`src/rtl/mismatch_tracker_if.sv`:
```
// Control, sample and statistics bundle for mismatch_tracker.
// The master side drives the run controls and the vectors; the slave reports the statistics.
interface mismatch_tracker_if #(
  parameter int unsigned N     = 3,
  parameter int unsigned CNT_W = 16
);
  logic               start;
  logic               stop;
  logic               sample;
  logic [N-1:0]       ref_vec;
  logic [N-1:0]       dut_vec;
  logic               busy;
  logic               done;
  logic               fail;
  logic [CNT_W-1:0]   sample_cnt;
  logic [CNT_W-1:0]   err_cnt;
  logic [N*CNT_W-1:0] bit_err_cnt;
  logic [CNT_W-1:0]   first_err_idx;
  logic [N-1:0]       first_err_bits;

  modport master (
    output start, stop, sample, ref_vec, dut_vec,
    input  busy, done, fail, sample_cnt, err_cnt, bit_err_cnt, first_err_idx, first_err_bits
  );

  modport slave (
    input  start, stop, sample, ref_vec, dut_vec,
    output busy, done, fail, sample_cnt, err_cnt, bit_err_cnt, first_err_idx, first_err_bits
  );
endinterface

```
`src/rtl/mismatch_tracker.sv`:
```
// Compares a reference vector against a checked vector over a start/stop run and keeps
// saturating match statistics plus a snapshot of the first failing sample.
module mismatch_tracker #(
  parameter int unsigned N     = 3,
  parameter int unsigned CNT_W = 16
) (
  input logic                clk,
  input logic                aresetn,
  mismatch_tracker_if.slave  bus_io
);

  localparam logic [CNT_W-1:0] CntMax = '1;
  localparam logic [CNT_W-1:0] CntOne = CNT_W'(1);

  // Bit 0 flags RUN and bit 1 flags DONE so busy/done are plain flop outputs.
  typedef enum logic [1:0] {
    StIdle = 2'b00,
    StRun  = 2'b01,
    StDone = 2'b10
  } state_e;

  state_e                      state_q, state_d;
  logic [CNT_W-1:0]            sample_cnt_q, sample_cnt_d;
  logic [CNT_W-1:0]            err_cnt_q, err_cnt_d;
  logic [N-1:0][CNT_W-1:0]     bit_err_cnt_q, bit_err_cnt_d;
  logic [CNT_W-1:0]            first_err_idx_q, first_err_idx_d;
  logic [N-1:0]                first_err_bits_q, first_err_bits_d;
  logic                        fail_q, fail_d;

  logic [N-1:0] diff;
  logic         mismatch;
  logic         accept;

  function automatic logic [CNT_W-1:0] sat_inc(input logic [CNT_W-1:0] v);
    return (v == CntMax) ? v : v + CntOne;
  endfunction

  assign diff     = bus_io.ref_vec ^ bus_io.dut_vec;
  assign mismatch = |diff;
  // A restart cycle never counts as a sample, even with sample high.
  assign accept   = (state_q == StRun) && bus_io.sample && !bus_io.start;

  always_comb begin
    state_d = state_q;
    unique case (state_q)
      StIdle: begin
        if (bus_io.start) state_d = StRun;
      end
      StRun: begin
        if (bus_io.start)     state_d = StRun;
        else if (bus_io.stop) state_d = StDone;
      end
      StDone: begin
        if (bus_io.start) state_d = StRun;
      end
      default: state_d = StIdle;
    endcase
  end

  always_comb begin
    sample_cnt_d     = sample_cnt_q;
    err_cnt_d        = err_cnt_q;
    bit_err_cnt_d    = bit_err_cnt_q;
    first_err_idx_d  = first_err_idx_q;
    first_err_bits_d = first_err_bits_q;
    fail_d           = fail_q;

    if (bus_io.start) begin
      sample_cnt_d     = '0;
      err_cnt_d        = '0;
      bit_err_cnt_d    = '0;
      first_err_idx_d  = '0;
      first_err_bits_d = '0;
      fail_d           = 1'b0;
    end else if (accept) begin
      sample_cnt_d = sat_inc(sample_cnt_q);
      if (mismatch) begin
        err_cnt_d = sat_inc(err_cnt_q);
        // Snapshot uses the pre-increment index so the first sample of a run is index 0.
        if (!fail_q) begin
          first_err_idx_d  = sample_cnt_q;
          first_err_bits_d = diff;
          fail_d           = 1'b1;
        end
      end
      for (int i = 0; i < N; i++) begin
        if (diff[i]) bit_err_cnt_d[i] = sat_inc(bit_err_cnt_q[i]);
      end
    end
  end

  always_ff @(posedge clk or negedge aresetn) begin
    if (!aresetn) begin
      state_q          <= StIdle;
      sample_cnt_q     <= '0;
      err_cnt_q        <= '0;
      bit_err_cnt_q    <= '0;
      first_err_idx_q  <= '0;
      first_err_bits_q <= '0;
      fail_q           <= 1'b0;
    end else begin
      state_q          <= state_d;
      sample_cnt_q     <= sample_cnt_d;
      err_cnt_q        <= err_cnt_d;
      bit_err_cnt_q    <= bit_err_cnt_d;
      first_err_idx_q  <= first_err_idx_d;
      first_err_bits_q <= first_err_bits_d;
      fail_q           <= fail_d;
    end
  end

  assign bus_io.busy           = state_q[0];
  assign bus_io.done           = state_q[1];
  assign bus_io.fail           = fail_q;
  assign bus_io.sample_cnt     = sample_cnt_q;
  assign bus_io.err_cnt        = err_cnt_q;
  assign bus_io.bit_err_cnt    = bit_err_cnt_q;
  assign bus_io.first_err_idx  = first_err_idx_q;
  assign bus_io.first_err_bits = first_err_bits_q;

  a_legal_state: assert property (@(posedge clk) disable iff (!aresetn)
    state_q != 2'b11);
  a_fail_has_err: assert property (@(posedge clk) disable iff (!aresetn)
    fail_q |-> (err_cnt_q != '0));

endmodule

```
`src/flat_wrapper.sv`:
```
// flat-port wrapper written by rule: the top's interface ports become plain ports
module mismatch_tracker_flat 
#(
  parameter int unsigned N     = 3,
  parameter int unsigned CNT_W = 16
)
  (clk, aresetn, bus_io_start, bus_io_stop, bus_io_sample, bus_io_ref_vec, bus_io_dut_vec, bus_io_busy, bus_io_done, bus_io_fail, bus_io_sample_cnt, bus_io_err_cnt, bus_io_bit_err_cnt, bus_io_first_err_idx, bus_io_first_err_bits);
  mismatch_tracker_if #(.N(N), .CNT_W(CNT_W)) bus_io_i ();
  input logic clk;
  input logic aresetn;
  input wire logic [$bits(bus_io_i.start)-1:0] bus_io_start;
  input wire logic [$bits(bus_io_i.stop)-1:0] bus_io_stop;
  input wire logic [$bits(bus_io_i.sample)-1:0] bus_io_sample;
  input wire logic [$bits(bus_io_i.ref_vec)-1:0] bus_io_ref_vec;
  input wire logic [$bits(bus_io_i.dut_vec)-1:0] bus_io_dut_vec;
  output wire logic [$bits(bus_io_i.busy)-1:0] bus_io_busy;
  output wire logic [$bits(bus_io_i.done)-1:0] bus_io_done;
  output wire logic [$bits(bus_io_i.fail)-1:0] bus_io_fail;
  output wire logic [$bits(bus_io_i.sample_cnt)-1:0] bus_io_sample_cnt;
  output wire logic [$bits(bus_io_i.err_cnt)-1:0] bus_io_err_cnt;
  output wire logic [$bits(bus_io_i.bit_err_cnt)-1:0] bus_io_bit_err_cnt;
  output wire logic [$bits(bus_io_i.first_err_idx)-1:0] bus_io_first_err_idx;
  output wire logic [$bits(bus_io_i.first_err_bits)-1:0] bus_io_first_err_bits;
  assign bus_io_i.start = bus_io_start;
  assign bus_io_i.stop = bus_io_stop;
  assign bus_io_i.sample = bus_io_sample;
  assign bus_io_i.ref_vec = bus_io_ref_vec;
  assign bus_io_i.dut_vec = bus_io_dut_vec;
  assign bus_io_busy = bus_io_i.busy;
  assign bus_io_done = bus_io_i.done;
  assign bus_io_fail = bus_io_i.fail;
  assign bus_io_sample_cnt = bus_io_i.sample_cnt;
  assign bus_io_err_cnt = bus_io_i.err_cnt;
  assign bus_io_bit_err_cnt = bus_io_i.bit_err_cnt;
  assign bus_io_first_err_idx = bus_io_i.first_err_idx;
  assign bus_io_first_err_bits = bus_io_i.first_err_bits;
  mismatch_tracker #(.N(N), .CNT_W(CNT_W)) u_core (.clk(clk), .aresetn(aresetn), .bus_io(bus_io_i));
endmodule
```
`config.mk`:
```
export PLATFORM = ihp-sg13g2
export DESIGN_NAME = mismatch_tracker_flat
export DESIGN_NICKNAME = d
export VERILOG_FILES = /design/src/rtl/mismatch_tracker_if.sv /design/src/rtl/mismatch_tracker.sv /design/src/flat_wrapper.sv
export SDC_FILE = /design/constraint.sdc
export NUM_CORES = 1
export LEC_CHECK = 0
export BUFFER_PORTS_ARGS = -buffer_cell sg13g2_buf_2
export CORE_ASPECT_RATIO = 1.75
export CORE_UTILIZATION = 56
export CTS_CLUSTER_DIAMETER = 80
export DETAILED_ROUTE_END_ITERATION = 10
export PLACE_DENSITY = 0.83
export SLEW_MARGIN = 0
export SYNTH_ARGS = -nofsm -noshare
export SYNTH_HDL_FRONTEND = slang
export SYNTH_SLANG_ARGS = --single-unit
export TNS_END_PERCENT = 100
```
`constraint.sdc`:
```
create_clock -name clk -period 1.48 [get_ports clk]
set_input_delay 0.148 -clock clk [delete_from_list [all_inputs] [get_ports clk]]
set_output_delay 0.148 -clock clk [all_outputs]
set_load 0.01 [all_outputs]
```
# Yosys cells after proc, flatten, opt, wreduce, memory -nomap -nowiden
# Cells that the tools add are included.
# op_classes
n_reduce_logical	19
addsub	5
bitwise	1
mux	30
n_eq_ne	15
# op_table
cell	n
$mux 16	17
$mux 48	2
$add 16x1->16 const B	5
$eq 16x16->1 const B	5
$reduce_and 3->1	5
$mux 3	4
$ne 2x2->1 const B	6
$reduce_bool 2->1	5
$mux 2	3
$reduce_and 2->1	3
$pmux 2 s2	1
$mux 1	3
$ne 3x3->1 const B	1
$reduce_or 3->1	1
$xor 3x3->3	1
$eq 2x1->1 const B	1
$eq 2x2->1 const B	1
$logic_and 1x1->1	2
$logic_not 2->1	1
$ne 2x1->1 const B	1
$reduce_or 2->1	1
$logic_not 1->1	1
# totals
input_bits	11
output_inout_bits	102
register_bits	102

# Longest topological paths before layout
# Gate-level depths: netlist of the first run.
# depth
word_depth	5
ltp_mapped	8
mapped_depth_nobuf	5

# Worst setup path before layout of the first run
# Ideal clock, no wire load.
# synth_timing
kind	register -> register
from	reg u_core.state_q[0]
to	reg u_core.bit_err_cnt_q, in the netlist u_core.bus_io.bit_err_cnt[43]
t_required_ns	1.358
slack_ns	0.181
path_stages_with_launch	8
arrival_time_ns	1.177
setup_time_ns	0.122
period_less_slack_ns	1.299
cell_sequence	dfrbpq_1 nand3b_1 buf_4 or4_1 buf_4 nor3_2 and4_1 mux2_1
# synth_via
elab_chain_cells	5
# synth_lines
element	line_no	rtl
start: declaration	mismatch_tracker.sv:22	state_e state_q, state_d;
start signal: assignment	mismatch_tracker.sv:94	state_q <= StIdle;
start signal: assignment	mismatch_tracker.sv:102	state_q <= state_d;
$eq 2x1->1	mismatch_tracker.sv:41	assign accept = (state_q == StRun) && bus_io.sample && !bus_io.start;
$logic_and 1x1->1 (2 in a row)	mismatch_tracker.sv:41	
$reduce_bool 2->1 (no line)	--	
$reduce_and 3->1 (no line)	--	
end signal: assignment	mismatch_tracker.sv:105	bit_err_cnt_q <= bit_err_cnt_d;
end: declaration	mismatch_tracker.sv:25	logic [N-1:0][CNT_W-1:0] bit_err_cnt_q, bit_err_cnt_d;
# No other way between the ends.
# A chain may end at the register's enable or synchronous reset.

# Worst setup path after layout of the first run
# layout_timing
from	reg u_core.err_cnt_q[0], in the netlist u_core.bus_io.err_cnt[0]
to	reg u_core.err_cnt_q[15], in the netlist u_core.bus_io.err_cnt[15]
# layout_via
elab_chain_cells	5
word_cells_on_any_way	8
cone_classes	add/sub (1); eq/ne (2); mux (4); reduce/logical (1)
# layout_lines
element	line_no	rtl
start: declaration	mismatch_tracker.sv:24	logic [CNT_W-1:0] err_cnt_q, err_cnt_d;
start signal: assignment	mismatch_tracker.sv:104	err_cnt_q <= err_cnt_d;
$add 16x1->16	mismatch_tracker.sv:35	return (v == CntMax) ? v : v + CntOne;
$mux 16	mismatch_tracker.sv:35	
$mux 16	mismatch_tracker.sv:77	if (mismatch) begin
$mux 16	mismatch_tracker.sv:75	end else if (accept) begin
$mux 16	mismatch_tracker.sv:68	if (bus_io.start) begin
# Several ways; a longest one is shown, not always the timed one. The select of a mux whose other input is x is not followed.

==> results.cfg, run 1 <==
[timing]
finalMaxSlewViolations = 0
setup_viol = 0
final-hold-violation-count = 0
skew_ns = 0.00563
slew_headroom = 0.865
hold_slack_ns = 0.0639
fin_setup_tns_ns = 0
period_needed_ns = 1.44
drv_fanout = 1
tightest_slew_ns = 0.339
fmax_mhz = 696
min_period_over_period = 0.971

[detailed_routing]
drtPass1Iterations = 4
drt_wl_total_um = 19400
detail-route-antenna-nets = 0
viasPerCell = 6.28
drtIter0Drc = 325
route.detailed.drc = 0
via_count = 4619
wire_per_inst_um = 26.4

[clock_network]
path_clk_slew_ns = 0.03
insertion_delay_ns = 0.30
cts_tree = built
clock-sinks = 102
cts_buffers = 17
holdBufCountCts = 0
clockBufferDepth = 2
root_buffer = buf_8
h-tree-depth = 4

[critical_path]
cp.depth = 6
required_ns = 1.65
reg2regPathDepth = 6
crit_family = simple AND/OR/NAND/NOR gates
endpoint = u_core.bus_io.err_cnt[15]$_DFFE_PN0P_
timing.rr.start = u_core.bus_io.err_cnt[0]$_DFFE_PN0P_
critPathSlowestCell = nor4_2
reg2reg_setup_slack_ns = 0.04
cp-end-kind = flip-flop
crit_buf_inv = 1
cpPeakStageDelay_ns = 0.24
crit_path_max_fanout = 5
crit_type = reg -> reg
worst_path_most_repeated_cell = nand4_1
cp-startpoint = u_core.bus_io.err_cnt[0]$_DFFE_PN0P_
worstReg2RegEnd = u_core.bus_io.err_cnt[15]$_DFFE_PN0P_
crit_arrival_ns = 1.61
cp-start-kind = flip-flop
crit_chain = buf_1 > and4_1 > nand4_1 > nor4_2 > nand4_1 > a21oi_1

[synth]
synth.yosys.warnings = 1
synth_top_cells_by_area = dfrbpq_1 (53%), a21oi_1 (4.9%), nor2_1 (4.6%)
synth-seq-cells = 102
syn_area_um2 = 9450
synthFlopType = dfrbpq_1
netlist_instances = 560
synth_common_cells = dfrbpq_1 (102), nor2_1 (60), nand2_1 (58)
synth_xor_area_frac = 0.0430
synth_comb_area_leader = simple AND/OR/NAND/NOR gates
synthMuxAreaShare = 0.0154
ys_seq_area_frac = 0.529
yosysMostFrequentCell = dfrbpq_1
synth-simple-area-share = 0.285
synth_top_area_share = 0.529
synth_compound_area_frac = 0.0839
ys_types = 32
synth_area_leader_cell = dfrbpq_1
avgSynthCellArea_um2 = 16.9
synth_nets = 571

[grt]
grt_pass1_vias = 4530
grt_max_degree = 17
grt.overflow.total = 0
antenna_found_initial = 0
grt_pass1_wl_um = 30800
track_usage = 0.0997

[floorplan]
fp-row-count = 45
dieArea_um2 = 27600
io_pins = 113
initial_core_util = 0.567
coreArea_um2 = 16700
fp.dieW_um = 133
dieHeight_um = 207
nWellTaps = 0

[min_path]
hold_start = bus_io_stop
hold_class = in -> reg

[power_and_ir_drop]
swShare = 0.153
p_leak_uw = 0.387
p_seq_frac = 0.584
pwr-share-clk = 0.377
p_int_uw = 5490
p_total_uw = 6490
combPwrFrac = 0.039
p_switching_uw = 994
peakVddDrop_v = 0.00758
p_per_area_nw_per_um2 = 562

[finish]
drive_gt1_frac = 0.210
fin_nets = 738
antenna_cells = 0
finish.utilization = 0.694
syn_to_final_growth_pct = 22.2
layoutNonFillerInstCount = 735

[run]
maxCapViolCount = 0

[place]
place.gp.congestion = 0.539
dp_cells = 707
dpl.hpwl_um = 15300
numPortBuffers = 112

[status]
violations = fanout limit
status = complete, but fails checks
==> cells in the final DEF (no fill, tap or decap), drive strengths merged, types with 20 or more instances in the layout <==
cell type,instances
nor4,20
nand3,26
nor2,60
nor3,36
a21oi,51
o21ai,22
nand2,58
xnor2,22
buf,197
inv,28
dfrbpq,102
==> layout make-up <==
cell class,instances,area [um2]
multi-input cells,408,4100
clock buffers,17,749
inverters,18,98.0
clock inverters,10,54.4
flip-flops and latches,102,5000
fillers,793,5100
repair buffers,180,1550
==> flip-flops by register name (all words and copies together), names as in the netlist <==
signal,cells
u_core.bus_io.bit_err_cnt,48
u_core.bus_io.err_cnt,16
u_core.bus_io.first_err_idx,16
u_core.bus_io.sample_cnt,16
u_core.bus_io.first_err_bits,3
u_core.state_q,2
u_core.bus_io.fail,1
==> how the worst min path moves through the flow <==
stage | endpoint | slack, ns | cells past startpoint
global route | u_core.state_q[1]$_DFFE_PN0P_ | 0.05 | 3
CTS | u_core.state_q[0]$_DFFE_PN0P_ | 0.04 | 3
detailed placement | u_core.bus_io.first_err_idx[10]$_DFFE_PN0P_ | 0.29 | 2
finish | u_core.state_q[0]$_DFFE_PN0P_ | 0.06 | 3
global placement | u_core.bus_io.first_err_idx[10]$_DFFE_PN0P_ | 0.28 | 2
floorplan | u_core.bus_io.bit_err_cnt[0]$_DFFE_PN0P_ | 0.25 | 0
==> power by group through the flow <==
stage / Clock, uW / Combinational, uW / Sequential [uW]
after CTS: 2470 / 252 / 3790
after floorplan: 0 / 124 / 3830
final: 2450 / 252 / 3790
after global placement: 0 / 243 / 3820
after global routing: 2580 / 280 / 3790
after detailed placement: 0 / 251 / 3820
==> stage by stage <==
step,cell area [um2],setup slack [ns]
2_1_floorplan,9450,0.181
3_3_place_gp,10700,0.0279
3_5_place_dp,10700,-0.0201
4_1_cts,11500,0.0328
5_1_grt,11600,-0.00476
6_report,11600,0.0423
==> worst min-delay path, delay by kind of cell <==
family	cells	cell delay [ns]
buffers and inverters	1	0.06
AO/OA/AOI/OAI	1	0.05
AND/OR/NAND/NOR	1	0.07
==> kinds of logic after synthesis <==
family                    count (synthesis)
xor gates and xnor gates                 28
muxes                                     8
and+or+nand+nor                         289
buffers and inverters                    50
DFF                                     102
AOI/OAI and AO/OA                        83
==> what timing repair did <==
action,in CTS,in global routing
gates resized for setup,0,9
setup buffers,0,1
endpoints found under the setup margin,0,23
==> metal layers <==
layer | wire length, um | share of wire | vias up | track usage
Metal3 | 7590 | 0.39 | 133 | 0.131
Metal2 | 11200 | 0.58 | 2113 | 0.284
Metal1 | - | - | 2371 | -
Metal5 | 3 | 0.00015 | - | 0
Metal4 | 625 | 0.032 | 2 | 0.00204
Power figures use the tool's default switching activity.
==> run 2, diff against run 1 <==
- clock period: 1.48 -> 1.6 ns (I/O delays scaled with it)
==> run 2 against run 1 <==
- the flow still finishes with violations (fanout limit)
- core utilization shrank 0.86 points
- hold slack lost 0.0033 ns
- clock skew rose by 0.0024 ns
- critical path depth rose by 2
- critical endpoint is now u_core.bus_io.sample_cnt[15]$_DFFE_PN0P_
- register-to-register slack gained 0.09 ns
- sequential power decreased by 7.4%
- cell count decreased by 0.95%
==> results.cfg, run 2 (synthesis results as in run 1) <==
[timing]
slew_headroom = 0.834
final-hold-violation-count = 0
layout_setup_ws_ns = 0.134
fmax_mhz = 682
hold_slack_ns = 0.0606
fin_setup_tns_ns = 0
finalMaxSlewViolations = 0
skew_ns = 0.00802
tightest_slew_ns = 0.416
period_needed_ns = 1.47
setup_viol = 0
rsz0062_at_grt = no
min_period_over_period = 0.916
drv_fanout = 1

[finish]
final_cell_mix = buf_2 (117), dfrbpq_1 (102), nor2_1 (60)
syn_to_final_growth_pct = 20.7
fill_cells = 798
antenna_cells = 0
largest_reg_flops = 48
fin_nets = 731
final_common_cell = buf_2
drive_gt1_frac = 0.198

[power_and_ir_drop]
p_seq_frac = 0.585
p_per_area_nw_per_um2 = 525
peakVddDrop_v = 0.00537
combPwrFrac = 0.037
p_switching_uw = 917
p_int_uw = 5070
swShare = 0.153
p_total_uw = 5990
pwr-share-clk = 0.377
p_leak_uw = 0.395

[critical_path]
required_ns = 1.77
endpoint = u_core.bus_io.sample_cnt[15]$_DFFE_PN0P_
crit_type = reg -> reg
cp-startpoint = u_core.state_q[0]$_DFFE_PN0P_
worstReg2RegEnd = u_core.bus_io.sample_cnt[15]$_DFFE_PN0P_
cp-end-kind = flip-flop
reg2reg_setup_slack_ns = 0.13
crit_arrival_ns = 1.64
timing.rr.start = u_core.state_q[0]$_DFFE_PN0P_
crit_path_max_fanout = 7
cp-start-kind = flip-flop
reg2regPathDepth = 8

[clock_network]
h-tree-depth = 4
clockBufferDepth = 2
cts_buffers = 17
cts_resized = 0
cts_tree = built
cts_setup_buffers = 0
path_clk_slew_ns = 0.03
root_buffer = buf_8
insertion_delay_ns = 0.30
holdBufCountCts = 0
clock-sinks = 102

[grt]
track_usage = 0.0984
grt_max_degree = 17
grt_pass1_vias = 4511
grt_pass1_wl_um = 30600
antenna_found_initial = 0
grt.overflow.total = 0

[detailed_routing]
via_count = 4586
drt_wl_total_um = 19400
viasPerCell = 6.30
drtPass1Iterations = 4
drtIter0Drc = 235
detail-route-antenna-nets = 0
wire_per_inst_um = 26.6
route.detailed.drc = 0
wl_metal4_um = 884
drt-metal2-wl_um = 10800
metal3WireLength_um = 7680

[floorplan]
coreArea_um2 = 16700
fp.dieW_um = 133
dieHeight_um = 207
fp-row-count = 45
nWellTaps = 0
dieArea_um2 = 27600
io_pins = 113
initial_core_util = 0.567

[place]
place.gp.congestion = 0.524
numPortBuffers = 112
dp_slack_ns = 0.0267
dpl.hpwl_um = 15300

[status]
status = complete, but fails checks
violations = fanout limit

[run]
maxCapViolCount = 0

[min_path]
hold_class = in -> reg
run 2: cell types whose count changed in the layout (fill, tap and decap cells not counted):
| cell | change |
|---|---|
| buf_8 | -1 |
| or3_2 | -1 |
| buf_1 | -4 |
| buf_2 | -1 |
| buf_4 | -1 |
| or3_1 | +1 |
| nor4_2 | -6 |
| nor4_1 | +6 |
run 2: power groups by stage:
stage	clock network [uW]	logic [uW]	registers, uW
floorplan	0	114	3540
global placement	0	215	3540
detailed placement	0	221	3540
CTS	2290	223	3510
global route	2390	249	3510
finish	2260	223	3510
run 2: cell type report:
cell class	count	area (um2)	share of cell area
sequential	102	5000	0.438
multi-input combinational	408	4040	0.354
timing repair buffer	173	1480	0.129
clock buffer	17	749	0.0657
inverter	18	98.0	0.00859
clock inverter	10	54.4	0.00477
run 2: worst min path at each step:
| stage | startpoint | to | cells after the start |
|---|---|---|---|
| after floorplan | aresetn | u_core.bus_io.bit_err_cnt[0]$_DFFE_PN0P_ | 0 |
| after global placement | u_core.bus_io.first_err_idx[11]$_DFFE_PN0P_ | u_core.bus_io.first_err_idx[11]$_DFFE_PN0P_ | 2 |
| after detailed placement | u_core.bus_io.first_err_idx[8]$_DFFE_PN0P_ | u_core.bus_io.first_err_idx[8]$_DFFE_PN0P_ | 2 |
| after CTS | bus_io_stop | u_core.state_q[1]$_DFFE_PN0P_ | 3 |
| after global routing | bus_io_stop | u_core.state_q[1]$_DFFE_PN0P_ | 3 |
| final | bus_io_stop | u_core.state_q[1]$_DFFE_PN0P_ | 3 |
run 2: worst max-delay path, cell delays in order (launching register included):
cell      delay, ns
dfrbpq_1       0.23
nand3b_1       0.11
buf_4          0.11
buf_2          0.12
buf_1          0.10
or2_1          0.14
nor4_1         0.33
a21oi_1        0.14
nor2_1         0.07
run 2: per-stage QoR:
step	cells	utilization	area (um2)
2_1_floorplan	560	-	9450
3_3_place_gp	700	0.636	10600
3_5_place_dp	700	0.636	10600
4_1_cts	727	0.684	11400
5_1_grt	728	0.685	11400
6_report	728	0.685	11400
run 2: per-layer routing:
metal	up-vias	track usage	share of wire
Metal5	-	0	0
Metal4	0	0.00917	0.046
Metal3	128	0.133	0.40
Metal2	2095	0.269	0.56
Metal1	2363	-	-
==> run 3, diff against run 2 <==
- CORE_UTILIZATION: 56 -> 50
- PLACE_DENSITY: 0.83 -> 0.75
==> run 3 against run 2 <==
- the flow still finishes with violations (fanout limit)
- hold slack barely moved
- maximum frequency fell by 0.49%
- clock skew decreased by 0.0043 ns
- cell area down 0.18%
- sequential power about the same
- clock-buffer cell count did not move
- critical endpoint is now u_core.bus_io.bit_err_cnt[45]$_DFFE_PN0P_
- highest routed layer unchanged
==> results.cfg, run 3 (synthesis results as in run 1) <==
[detailed_routing]
drtIter0Drc = 215
drtPass1Iterations = 4
via_count = 4629
drt_wl_total_um = 19800
wl_metal4_um = 755
metal3WireLength_um = 7940
viasPerCell = 6.40
drt-metal2-wl_um = 11100
detail-route-antenna-nets = 0
wire_per_inst_um = 27.4
route.detailed.drc = 0

[finish]
fill_cells = 952
syn_to_final_growth_pct = 20.5
finish.utilization = 0.621
seq_area_um2 = 5000
fin_nets = 726
antenna_cells = 0
final_common_cell = buf_2
final_cell_mix = buf_2 (117), dfrbpq_1 (102), nor2_1 (60)
drive_gt1_frac = 0.201
largest_reg_flops = 48
multi_input_area_um2 = 4040

[run]
maxCapViolCount = 0

[floorplan]
io_pins = 113
initial_core_util = 0.515
coreArea_um2 = 18300
dieArea_um2 = 30100
fp.dieW_um = 139
nWellTaps = 0
dieHeight_um = 217
fp-row-count = 47

[grt]
grt_pass1_vias = 4533
grt_pass1_wl_um = 31100
antenna_found_initial = 0
grt.overflow.total = 0
grt_max_degree = 17
track_usage = 0.0911

[clock_network]
clock-sinks = 102
root_buffer = buf_8
h-tree-depth = 4
path_clk_slew_ns = 0.03
cts_buffers = 17
insertion_delay_ns = 0.30
cts_tree = built
holdBufCountCts = 0
clockBufferDepth = 2

[critical_path]
crit_path_max_fanout = 7
required_ns = 1.77
cp-start-kind = flip-flop
cp-end-kind = flip-flop
crit_type = reg -> reg
crit_arrival_ns = 1.65

[timing]
rsz0062_at_grt = no
setup_viol = 0
tightest_slew_ns = 0.400
fmax_mhz = 679
skew_ns = 0.00376
hold_slack_ns = 0.0608
period_needed_ns = 1.47
finalMaxSlewViolations = 0
fin_setup_tns_ns = 0
drv_fanout = 1
slew_headroom = 0.840
min_period_over_period = 0.921
final-hold-violation-count = 0

[power_and_ir_drop]
p_per_area_nw_per_um2 = 527
peakVddDrop_v = 0.0138
p_leak_uw = 0.495

[place]
place.gp.congestion = 0.546
numPortBuffers = 112
dpl.hpwl_um = 15700

[min_path]
hold_class = in -> reg

[status]
status = complete, but fails checks
violations = fanout limit
[run 3: final cells by class]
class | instances | area share
Sequential cell | 102 | 0.439
Clock buffer | 17 | 0.0658
Multi-Input combinational cell | 408 | 0.355
Inverter | 18 | 0.00860
Timing Repair Buffer | 168 | 0.127
Clock inverter | 10 | 0.00478
[run 3: layer usage]
layer	GRT usage	part of all wire	vias to the layer above
Metal1	-	-	2359
Metal5	0	0	-
Metal3	0.123	0.40	136
Metal2	0.253	0.56	2134
Metal4	0.00365	0.038	0
[run 3: worst paths after layout]
kind / from / endpoint / slack (ns) / cells past startpoint
max: u_core.state_q[0]$_DFFE_PN0P_ / u_core.bus_io.bit_err_cnt[45]$_DFFE_PN0P_ / 0.13 / 7
min: bus_io_stop / u_core.state_q[1]$_DFFE_PN0P_ / 0.06 / 3
max reg2reg: u_core.state_q[0]$_DFFE_PN0P_ / u_core.bus_io.bit_err_cnt[45]$_DFFE_PN0P_ / 0.13 / 7
min reg2reg: u_core.bus_io.first_err_idx[5]$_DFFE_PN0P_ / u_core.bus_io.first_err_idx[5]$_DFFE_PN0P_ / 0.30 / 2
max in group asynchronous: aresetn / u_core.bus_io.sample_cnt[12]$_DFFE_PN0P_ / 0.95 / 3
min in group asynchronous: aresetn / u_core.bus_io.first_err_idx[2]$_DFFE_PN0P_ / 0.10 / 1
[run 3: critical path, stage by stage (launching register included)]
cell	delay (ns)
dfrbpq_1	0.23
nand3b_1	0.14
buf_8	0.11
or4_1	0.25
buf_2	0.14
nor4_2	0.20
nand2_1	0.12
mux2_1	0.16
[run 3: timing repair]
item / 4_1_cts / 5_1_grt
setup buffers: 0 / 0
setup endpoints to repair: 0 / 4
resized for setup: 0 / 2
[run 3: power breakdown]
| part | total (uW) | switching, uW | internal [uW] |
|---|---|---|---|
| Sequential | 3510 | 23.1 | 3480 |
| Combinational | 223 | 148 | 75.5 |
| Clock | 2270 | 751 | 1510 |
[run 3: stage by stage]
step	std cells	power (uW)	area [um2]	setup slack (ns)
3_3_place_gp	696	3760	10600	0.198
6_report	723	6000	11400	0.127
2_1_floorplan	560	3650	9450	0.301
3_5_place_dp	696	3760	10600	0.136
5_1_grt	723	6140	11400	0.0139
4_1_cts	723	6020	11400	0.116
